### src/rtl/pc_seq_ctrl_if.sv
// ---------------------------------------------------------------------------
// pc_seq_ctrl_if
// Groups the pipeline-facing signals of the PC sequencer.
//   master : pipeline side (drives EX/ID/hazard inputs, observes PC outputs)
//   slave  : the sequencer itself
// Signals:
//   ex_valid, branch_f[1:0], pc_branch[31:0], alu_result[31:0]  redirect request
//   stall, halt_req, resume                                     flow control
//   pc[31:0], fetch_en, flush, halted, misalign_err             sequencer state
//   redirect_cnt[CNT_W-1:0]                                     accepted redirects
// ---------------------------------------------------------------------------
interface pc_seq_ctrl_if #(
    parameter int CNT_W = 16
);
    logic              ex_valid;
    logic [1:0]        branch_f;
    logic [31:0]       pc_branch;
    logic [31:0]       alu_result;
    logic              stall;
    logic              halt_req;
    logic              resume;
    logic [31:0]       pc;
    logic              fetch_en;
    logic              flush;
    logic              halted;
    logic              misalign_err;
    logic [CNT_W-1:0]  redirect_cnt;

    modport master (
        output ex_valid, branch_f, pc_branch, alu_result, stall, halt_req, resume,
        input  pc, fetch_en, flush, halted, misalign_err, redirect_cnt
    );

    modport slave (
        input  ex_valid, branch_f, pc_branch, alu_result, stall, halt_req, resume,
        output pc, fetch_en, flush, halted, misalign_err, redirect_cnt
    );
endinterface

### src/rtl/pc_seq_ctrl.sv
// ---------------------------------------------------------------------------
// pc_seq_ctrl
// Program-counter sequencer with RUN / HALT / TRAP control.
// Ports:
//   clk  : clock, all state updates on the rising edge
//   rst  : asynchronous active-low reset
//   bus  : pc_seq_ctrl_if.slave (redirect/stall/halt inputs, pc/fetch outputs)
// Behaviour summary:
//   RUN  : next pc priority is redirect > stall > halt_req > pc+4.
//          A misaligned redirect target traps without moving the pc.
//   HALT / TRAP : pc frozen, fetch disabled, only resume is honoured.
// ---------------------------------------------------------------------------
module pc_seq_ctrl #(
    parameter logic [31:0] RESET_PC = 32'h0000_0000,
    parameter int          CNT_W    = 16
) (
    input  logic            clk,
    input  logic            rst,
    pc_seq_ctrl_if.slave    bus
);
    localparam logic [1:0] ST_RUN  = 2'd0;
    localparam logic [1:0] ST_HALT = 2'd1;
    localparam logic [1:0] ST_TRAP = 2'd2;

    logic [1:0]       state_q, state_d;
    logic [31:0]      pc_q, pc_d;
    logic [CNT_W-1:0] cnt_q, cnt_d;

    logic             in_run;
    logic             redirect;
    logic [31:0]      target;
    logic             target_misaligned;

    // Unused encoding 2'd3 is treated as RUN so the FSM can never lock up.
    assign in_run            = (state_q != ST_HALT) && (state_q != ST_TRAP);
    assign redirect          = in_run && bus.ex_valid &&
                               ((bus.branch_f == 2'b10) || (bus.branch_f == 2'b01));
    assign target            = (bus.branch_f == 2'b10) ? bus.pc_branch : bus.alu_result;
    assign target_misaligned = (target[1:0] != 2'b00);

    always_comb begin
        state_d = state_q;
        pc_d    = pc_q;
        cnt_d   = cnt_q;
        if (in_run) begin
            state_d = ST_RUN;
            if (redirect) begin
                if (target_misaligned) begin
                    // Trap wins over a simultaneous halt request.
                    state_d = ST_TRAP;
                end else begin
                    pc_d  = target;
                    cnt_d = (&cnt_q) ? cnt_q : cnt_q + CNT_W'(1);
                    // Halt lands on the target so resume restarts there.
                    if (bus.halt_req) begin
                        state_d = ST_HALT;
                    end
                end
            end else if (bus.stall) begin
                pc_d = pc_q;
            end else if (bus.halt_req) begin
                state_d = ST_HALT;
            end else begin
                pc_d = pc_q + 32'd4;
            end
        end else if (bus.resume) begin
            state_d = ST_RUN;
        end
    end

    always_ff @(posedge clk or negedge rst) begin
        if (!rst) begin
            state_q <= ST_RUN;
            pc_q    <= RESET_PC;
            cnt_q   <= '0;
        end else begin
            state_q <= state_d;
            pc_q    <= pc_d;
            cnt_q   <= cnt_d;
        end
    end

    // Gated with rst because reset forces RUN, yet nothing may fetch or
    // flush while reset is held.
    assign bus.fetch_en     = rst && in_run;
    assign bus.flush        = rst && redirect;
    assign bus.pc           = pc_q;
    assign bus.halted       = (state_q == ST_HALT);
    assign bus.misalign_err = (state_q == ST_TRAP);
    assign bus.redirect_cnt = cnt_q;
endmodule

### src/flat_wrapper.sv
// flat-port wrapper written by rule: the top's interface ports become plain ports
module pc_seq_ctrl_flat 
#(
    parameter logic [31:0] RESET_PC = 32'h0000_0000,
    parameter int          CNT_W    = 16
)
  (clk, rst, bus_ex_valid, bus_branch_f, bus_pc_branch, bus_alu_result, bus_stall, bus_halt_req, bus_resume, bus_pc, bus_fetch_en, bus_flush, bus_halted, bus_misalign_err, bus_redirect_cnt);
  pc_seq_ctrl_if #(.CNT_W(CNT_W)) bus_i ();
  input  logic clk;
  input  logic rst;
  input wire logic [$bits(bus_i.ex_valid)-1:0] bus_ex_valid;
  input wire logic [$bits(bus_i.branch_f)-1:0] bus_branch_f;
  input wire logic [$bits(bus_i.pc_branch)-1:0] bus_pc_branch;
  input wire logic [$bits(bus_i.alu_result)-1:0] bus_alu_result;
  input wire logic [$bits(bus_i.stall)-1:0] bus_stall;
  input wire logic [$bits(bus_i.halt_req)-1:0] bus_halt_req;
  input wire logic [$bits(bus_i.resume)-1:0] bus_resume;
  output wire logic [$bits(bus_i.pc)-1:0] bus_pc;
  output wire logic [$bits(bus_i.fetch_en)-1:0] bus_fetch_en;
  output wire logic [$bits(bus_i.flush)-1:0] bus_flush;
  output wire logic [$bits(bus_i.halted)-1:0] bus_halted;
  output wire logic [$bits(bus_i.misalign_err)-1:0] bus_misalign_err;
  output wire logic [$bits(bus_i.redirect_cnt)-1:0] bus_redirect_cnt;
  assign bus_i.ex_valid = bus_ex_valid;
  assign bus_i.branch_f = bus_branch_f;
  assign bus_i.pc_branch = bus_pc_branch;
  assign bus_i.alu_result = bus_alu_result;
  assign bus_i.stall = bus_stall;
  assign bus_i.halt_req = bus_halt_req;
  assign bus_i.resume = bus_resume;
  assign bus_pc = bus_i.pc;
  assign bus_fetch_en = bus_i.fetch_en;
  assign bus_flush = bus_i.flush;
  assign bus_halted = bus_i.halted;
  assign bus_misalign_err = bus_i.misalign_err;
  assign bus_redirect_cnt = bus_i.redirect_cnt;
  pc_seq_ctrl #(.RESET_PC(RESET_PC), .CNT_W(CNT_W)) u_core (.clk(clk), .rst(rst), .bus(bus_i));
endmodule
### config.mk
export PLATFORM = ihp-sg13g2
export DESIGN_NAME = pc_seq_ctrl_flat
export DESIGN_NICKNAME = d
export VERILOG_FILES = /design/src/rtl/pc_seq_ctrl_if.sv /design/src/rtl/pc_seq_ctrl.sv /design/src/flat_wrapper.sv
export SDC_FILE = /design/constraint.sdc
export NUM_CORES = 1
export LEC_CHECK = 0
export BUFFER_PORTS_ARGS = -buffer_cell sg13g2_buf_2
export CELL_PAD_IN_SITES_DETAIL_PLACEMENT = 1
export CELL_PAD_IN_SITES_GLOBAL_PLACEMENT = 2
export CORE_ASPECT_RATIO = 1.5
export CORE_MARGIN = 25
export CORE_UTILIZATION = 34
export DETAILED_ROUTE_END_ITERATION = 16
export PLACE_DENSITY = 0.91
export SYNTH_ARGS = -nofsm -noshare
export SYNTH_HDL_FRONTEND = slang
export SYNTH_SLANG_ARGS = --single-unit
### constraint.sdc
create_clock -name clk -period 4.28 [get_ports clk]
set_input_delay 0 -clock clk [delete_from_list [all_inputs] [get_ports clk]]
set_output_delay 0 -clock clk [all_outputs]
set_load 0.02 [all_outputs]
==> results of run 1 <==
==> logic make-up after synthesis <==
group                  count (synthesis)  synth area share (%)
AND/OR/NAND/NOR                      157                 24.65
buffers and inverters                 45                 5.187
multiplexers                          24                 7.545
XOR/XNOR                              17                 4.276
flip-flops                            50                 42.44
AO/OA/AOI/OAI                         95                 15.90
==> final timing paths <==
path | endpoint | cells past startpoint
setup / recovery | u_core.bus.pc[14]$_DFFE_PN0P_ | 9
hold / removal | u_core.bus.redirect_cnt[9]$_DFFE_PN0P_ | 1
setup reg to reg | u_core.bus.pc[14]$_DFFE_PN0P_ | 9
hold reg to reg | u_core.bus.pc[0]$_DFFE_PN0P_ | 1
max in group asynchronous | u_core.bus.pc[27]$_DFFE_PN0P_ | 4
min in group clk | u_core.state_q[1]$_DFFE_PN0P_ | 3
==> worst register-to-register path: cells and delay by family, from the launching register on <==
family | cells | stage delay (ps)
buffers and inverters | 4 | 730
AND/OR/NAND/NOR | 2 | 320
AO/OA/AOI/OAI | 2 | 250
flip-flops | 1 | 240
XOR/XNOR | 1 | 170
==> layout make-up <==
| type | instances | share of cell area (%) |
|---|---|---|
| multi-input cells | 293 | 42.09 |
| flip-flops and latches | 50 | 34.11 |
| repair buffers | 153 | 18.57 |
| clock buffers | 9 | 2.956 |
| inverters | 24 | 1.819 |
| clock inverters | 6 | 0.4548 |
==> through the flow <==
stage | setup WS [ps] | hold WS (ps) | std cells | area (µm²)
after floorplan | 2829 | 97.01 | 388 | 5772
after global placement | 2496 | 207.6 | 520 | 6936
after detailed placement | 2484 | 204.3 | 520 | 6936
after CTS | 2448 | 17.22 | 535 | 7181
after global routing | 2261 | 18.69 | 535 | 7181
final | 2454 | 28.86 | 535 | 7181
==> sequential cells by signal, indices dropped and copies added (netlist names) <==
name / count
u_core.bus.redirect_cnt: 16
u_core.state_q: 2
u_core.bus.pc: 32
==> routing by layer <==
layer / wire length, µm / up-vias / share of wire, % / track usage (%)
Metal1: - / 1695 / - / -
Metal2: 9477 / 1490 / 56 / 18.53
Metal3: 6955 / 49 / 41 / 10.03
Metal4: 358 / 3 / 2.1 / 0.05442
Metal5: 38 / - / 0.23 / 0
==> synthesized netlist by cell type (all sizes together) <==
master and count:
and3 7, xnor2 9, nor2 29, dfrbpq 50, mux2 24, and2 5, a22oi 11, a21o 7
nand4 10, nor3 14, or2 5, o21ai 44, a21oi 31, nand2 35, or3 2, a221oi 2
nand2b 6, nor2b 6, buf 21, nand3 30, xor2 8, inv 24, and4 3, nor4 5
==> report_power, final <==
group	total [mW]	switching (mW)	internal (mW)
sequential	0.952	0.120	0.832
combinational	0.581	0.356	0.225
clock	0.280	0.120	0.159
total	1.81	0.596	1.22
==> layout by cell type (no fill, tap or decap), types with 5 or more instances in the layout <==
master | Yosys | final
buf_2 | 1 | 123
dfrbpq_1 | 50 | 50
o21ai_1 | 44 | 44
nand2_1 | 35 | 35
a21oi_1 | 31 | 31
inv_1 | 24 | 30
nand3_1 | 30 | 30
buf_1 | 18 | 30
nor2_1 | 27 | 27
mux2_1 | 24 | 24
nor3_1 | 13 | 13
a22oi_1 | 11 | 11
nand4_1 | 10 | 10
xnor2_1 | 9 | 9
buf_8 | 0 | 9
xor2_1 | 8 | 8
a21o_1 | 7 | 7
and3_1 | 7 | 7
nor2b_1 | 6 | 6
nand2b_1 | 6 | 6
and2_1 | 5 | 5
or2_1 | 5 | 5
==> metrics.yaml, run 1 <==
crit_path_end_kind: "register"
rsz0062_at_grt: "no"
yosysTopAreaCellShare_pct: 42.44
period_share_pct: 42.65
row_count: 41
utilization_pct: 43.88
cp.arrival_ps: 1880
fin_crit_ps: 1826
peakVddDrop_uv: 3436
max_cap_violations: 0
r2r_start: "u_core.state_q[1]$_DFFE_PN0P_"
yosysTopAreaCell: "dfrbpq_1"
drtAntennaViolNets: 0
multi_input_area_mm2: 0.003023
die_y_um: 209.6
track_usage_pct: 6.943
crit_family: "buffers and inverters"
initial_utilization_pct: 35.27
postSynthAreaPerCell_um2: 14.88
setup_tns_ps: 0
cts_setup_buffers: 0
grt_pass1_wl_um: 25190
grt_pass1_vias: 3446
worstHoldPathType: "input pin to async pin"
slew_violations: 0
startpoint_type: "register"
final_nets: 603
synth.distinct_cells: 30
place_hpwl_um: 14030
synthesis.area_mm2: 0.005772
pin_count: 124
fp.dieW_um: 156.4
r2r_slack_ps: 2450
critical_path_class: "register to register"
regArea_mm2: 0.002449
synth-seq-cells: 50
cts_max_path_buffers: 2
drtIter0Drc: 162
fmax_ghz: 0.5478
dr.pass1.iters: 4
drive_gt1_share_pct: 25.79
post_cts_resized: 0
wl_per_cell_um: 31.46
taps: 0
gp_congestion: 0.5604
clk_latency_ps: 170
setup_viol: 0
synthTopCellsByArea: "dfrbpq_1 (42%), mux2_1 (7.5%), o21ai_1 (6.9%), a21oi_1 (4.9%), nand3_1 (4.7%)"
cts_root_buf: "buf_8"
grt_max_degree: 9
drc_errors: 0
synth_seq_area_share_pct: 42.44
drv_fanout: 0
grt-ovfl-total: 0
fin_skew_ps: 3.603
synth_cells: 388
clkSlewWorstSetupHoldPaths_ps: 30
crit_path_frequent_cell: "buf_1"
antenna_cells: 0
p_per_area_mw_per_mm2: 252.3
cts_tree: "done"
critical-path-max-stage-delay_ps: 240
cp.required_ps: 4330
cts.sinks: 50
port_buffers: 123
slew_headroom_pct: 84.06
leakage_nw: 560.8
status: "finished clean"
cts_buffers: 9
path_cells: "xnor2_1 -> nand3_1 -> buf_1 -> buf_1 -> buf_1 -> buf_1 -> nand2_1 -> o21ai_1 -> a21oi_1"
fillers: 1181
worstPathBufferInverterCount: 4
syn2layout_area_growth_pct: 24.43
antenna_found_initial: 0
core_area_mm2: 0.01637
wirelength_um: 16830
vias: 3237
cts.htree.levels: 3
die_area_mm2: 0.03277
viasPerCell: 6.050
worstMarginPinSlew_ps: 399.6
power_mw: 1.812
syn-num-nets: 460
slowest_stage: "dfrbpq_1"
yosysWarnings: 1
finalHoldViolCount: 0
cp-startpoint: "u_core.state_q[1]$_DFFE_PN0P_"
critPathMaxFanout: 8
cts_hold_buf: 0
Power figures use the tool's default switching activity.
==> run 2: changes to the inputs <==
--- a/config.mk
+++ b/config.mk
@@ -10,9 +10,9 @@
 export CELL_PAD_IN_SITES_GLOBAL_PLACEMENT = 2
 export CORE_ASPECT_RATIO = 1.5
 export CORE_MARGIN = 25
-export CORE_UTILIZATION = 34
+export CORE_UTILIZATION = 28
 export DETAILED_ROUTE_END_ITERATION = 16
-export PLACE_DENSITY = 0.91
+export PLACE_DENSITY = 0.81
 export SYNTH_ARGS = -nofsm -noshare
 export SYNTH_HDL_FRONTEND = slang
 export SYNTH_SLANG_ARGS = --single-unit
==> constraint.sdc (replaced) <==
create_clock -name clk -period 1.6 [get_ports clk]
set_input_delay 0 -clock clk [delete_from_list [all_inputs] [get_ports clk]]
set_output_delay 0 -clock clk [all_outputs]
set_load 0.02 [all_outputs]
==> metrics.yaml, run 2 (synthesis gave the netlist of run 1 again) <==
final_cell_mix: "buf_2 (127), dfrbpq_1 (50), buf_1 (47), o21ai_1 (44), nand2_1 (34)"
vias: 3245
antenna_found_initial: 0
drive_gt1_share_pct: 26.21
slew_violations: 0
drc_errors: 0
worstMarginPinSlew_ps: 362.2
setup_tns_ps: 0
critPathMaxFanout: 7
antenna_cells: 0
fp.dieW_um: 167.2
cts.htree.levels: 3
grt-ovfl-total: 0
hold_path_depth: 3
clkSlewWorstSetupHoldPaths_ps: 30
die_area_mm2: 0.03777
syn2layout_area_growth_pct: 27.82
viasPerCell: 5.826
cts.sinks: 50
worstHoldPathType: "input pin to register"
fin_cells: 557
final_common_cell: "buf_2"
port_buffers: 123
largest_register_ffs: 32
peakVddDrop_uv: 6155
wirelength_um: 16860
startpoint_type: "register"
fillers: 1537
wl_per_cell_um: 30.27
p_per_area_mw_per_mm2: 665.1
fin_skew_ps: 2.407
die_y_um: 225.8
setup_viol: 0
max_cap_violations: 0
cts_hold_buf: 0
gp_congestion: 0.5618
slew_headroom_pct: 85.55
place_hpwl_um: 14350
hold-worst-slack_ps: 21.80
cp.required_ps: 1630
grt_max_degree: 9
fin_crit_ps: 1536
grt_pass1_vias: 3532
dp_cells: 536
drtAntennaViolNets: 0
r2r_cells: 7
grt_pass1_wl_um: 25640
core_area_mm2: 0.02028
dr.pass1.iters: 4
critical_path_class: "register to register"
cp.arrival_ps: 1560
cts_tree: "done"
taps: 0
cts_max_path_buffers: 2
drtIter0Drc: 87
crit_path_end_kind: "register"
power_mw: 4.907
period_share_pct: 95.98
row_count: 46
track_usage_pct: 6.055
pin_count: 124
initial_utilization_pct: 28.46
clk_latency_ps: 180
cts_root_buf: "buf_8"
status: "finished clean"
final_nets: 625
fmax_ghz: 0.6512
finalHoldViolCount: 0
drv_fanout: 0
cts_buffers: 9
leakage_nw: 783.1
[run 2: worst max-delay path, cell delays in order, from the launching register on]
cell      delay (ps)
dfrbpq_1         200
nand4_1          190
buf_1            110
or3_2            240
nor4_2           200
and2_1           170
o21ai_1           80
a221oi_1         170
[run 2: path summary, 6_finish.rpt]
check / from / to / slack, ps
worst max-delay path: u_core.bus.pc[4]$_DFFE_PN0P_ / u_core.bus.pc[26]$_DFFE_PN0P_ / 60
worst min-delay path: bus_resume / u_core.state_q[1]$_DFFE_PN0P_ / 20
worst max register to register: u_core.bus.pc[4]$_DFFE_PN0P_ / u_core.bus.pc[26]$_DFFE_PN0P_ / 60
worst min register to register: u_core.bus.pc[0]$_DFFE_PN0P_ / u_core.bus.pc[0]$_DFFE_PN0P_ / 280
max in group asynchronous: rst / u_core.bus.redirect_cnt[0]$_DFFE_PN0P_ / 960
min in group asynchronous: rst / u_core.bus.pc[29]$_DFFE_PN0P_ / 70
[run 2: what timing repair did]
action,4_1_cts,5_1_grt
pin swaps,0,5
endpoints found under the setup margin,5,24
setup buffers,0,6
gates resized for setup,2,2
[run 2: area by class of cell]
type	instances	area [µm²]	share of cell area (%)
repair buffers	175	1508	20.44
flip-flops and latches	50	2449	33.20
multi-input cells	293	3045	41.27
clock inverters	6	32.66	0.4427
clock buffers	9	212.3	2.878
inverters	24	130.6	1.771
[run 2: layer usage]
metal / vias to the layer above / wire, µm / part of all wire, % / GRT usage [%]
Metal1: 1732 / - / - / -
Metal2: 1478 / 8968 / 53 / 15.30
Metal3: 35 / 7665 / 45 / 9.550
Metal4: 0 / 226 / 1.3 / 0
Metal5: - / 0 / 0 / 0
[run 2: power breakdown]
| group | switching (mW) | total [mW] | internal (mW) |
|---|---|---|---|
| combinational | 1.02 | 1.66 | 0.646 |
| clock | 0.319 | 0.745 | 0.425 |
| sequential | 0.274 | 2.50 | 2.23 |
| total | 1.61 | 4.91 | 3.30 |
[run 2: stage by stage]
stage                     utilization (%)  instance area, µm²  setup WS [ps]
final                               36.38                7377          64.38
after global routing                36.38                7377         -4.623
after floorplan                         -                5772          149.4
after detailed placement            34.80                7058         -52.75
after CTS                           36.07                7316          15.41
after global placement              34.80                7058          10.14
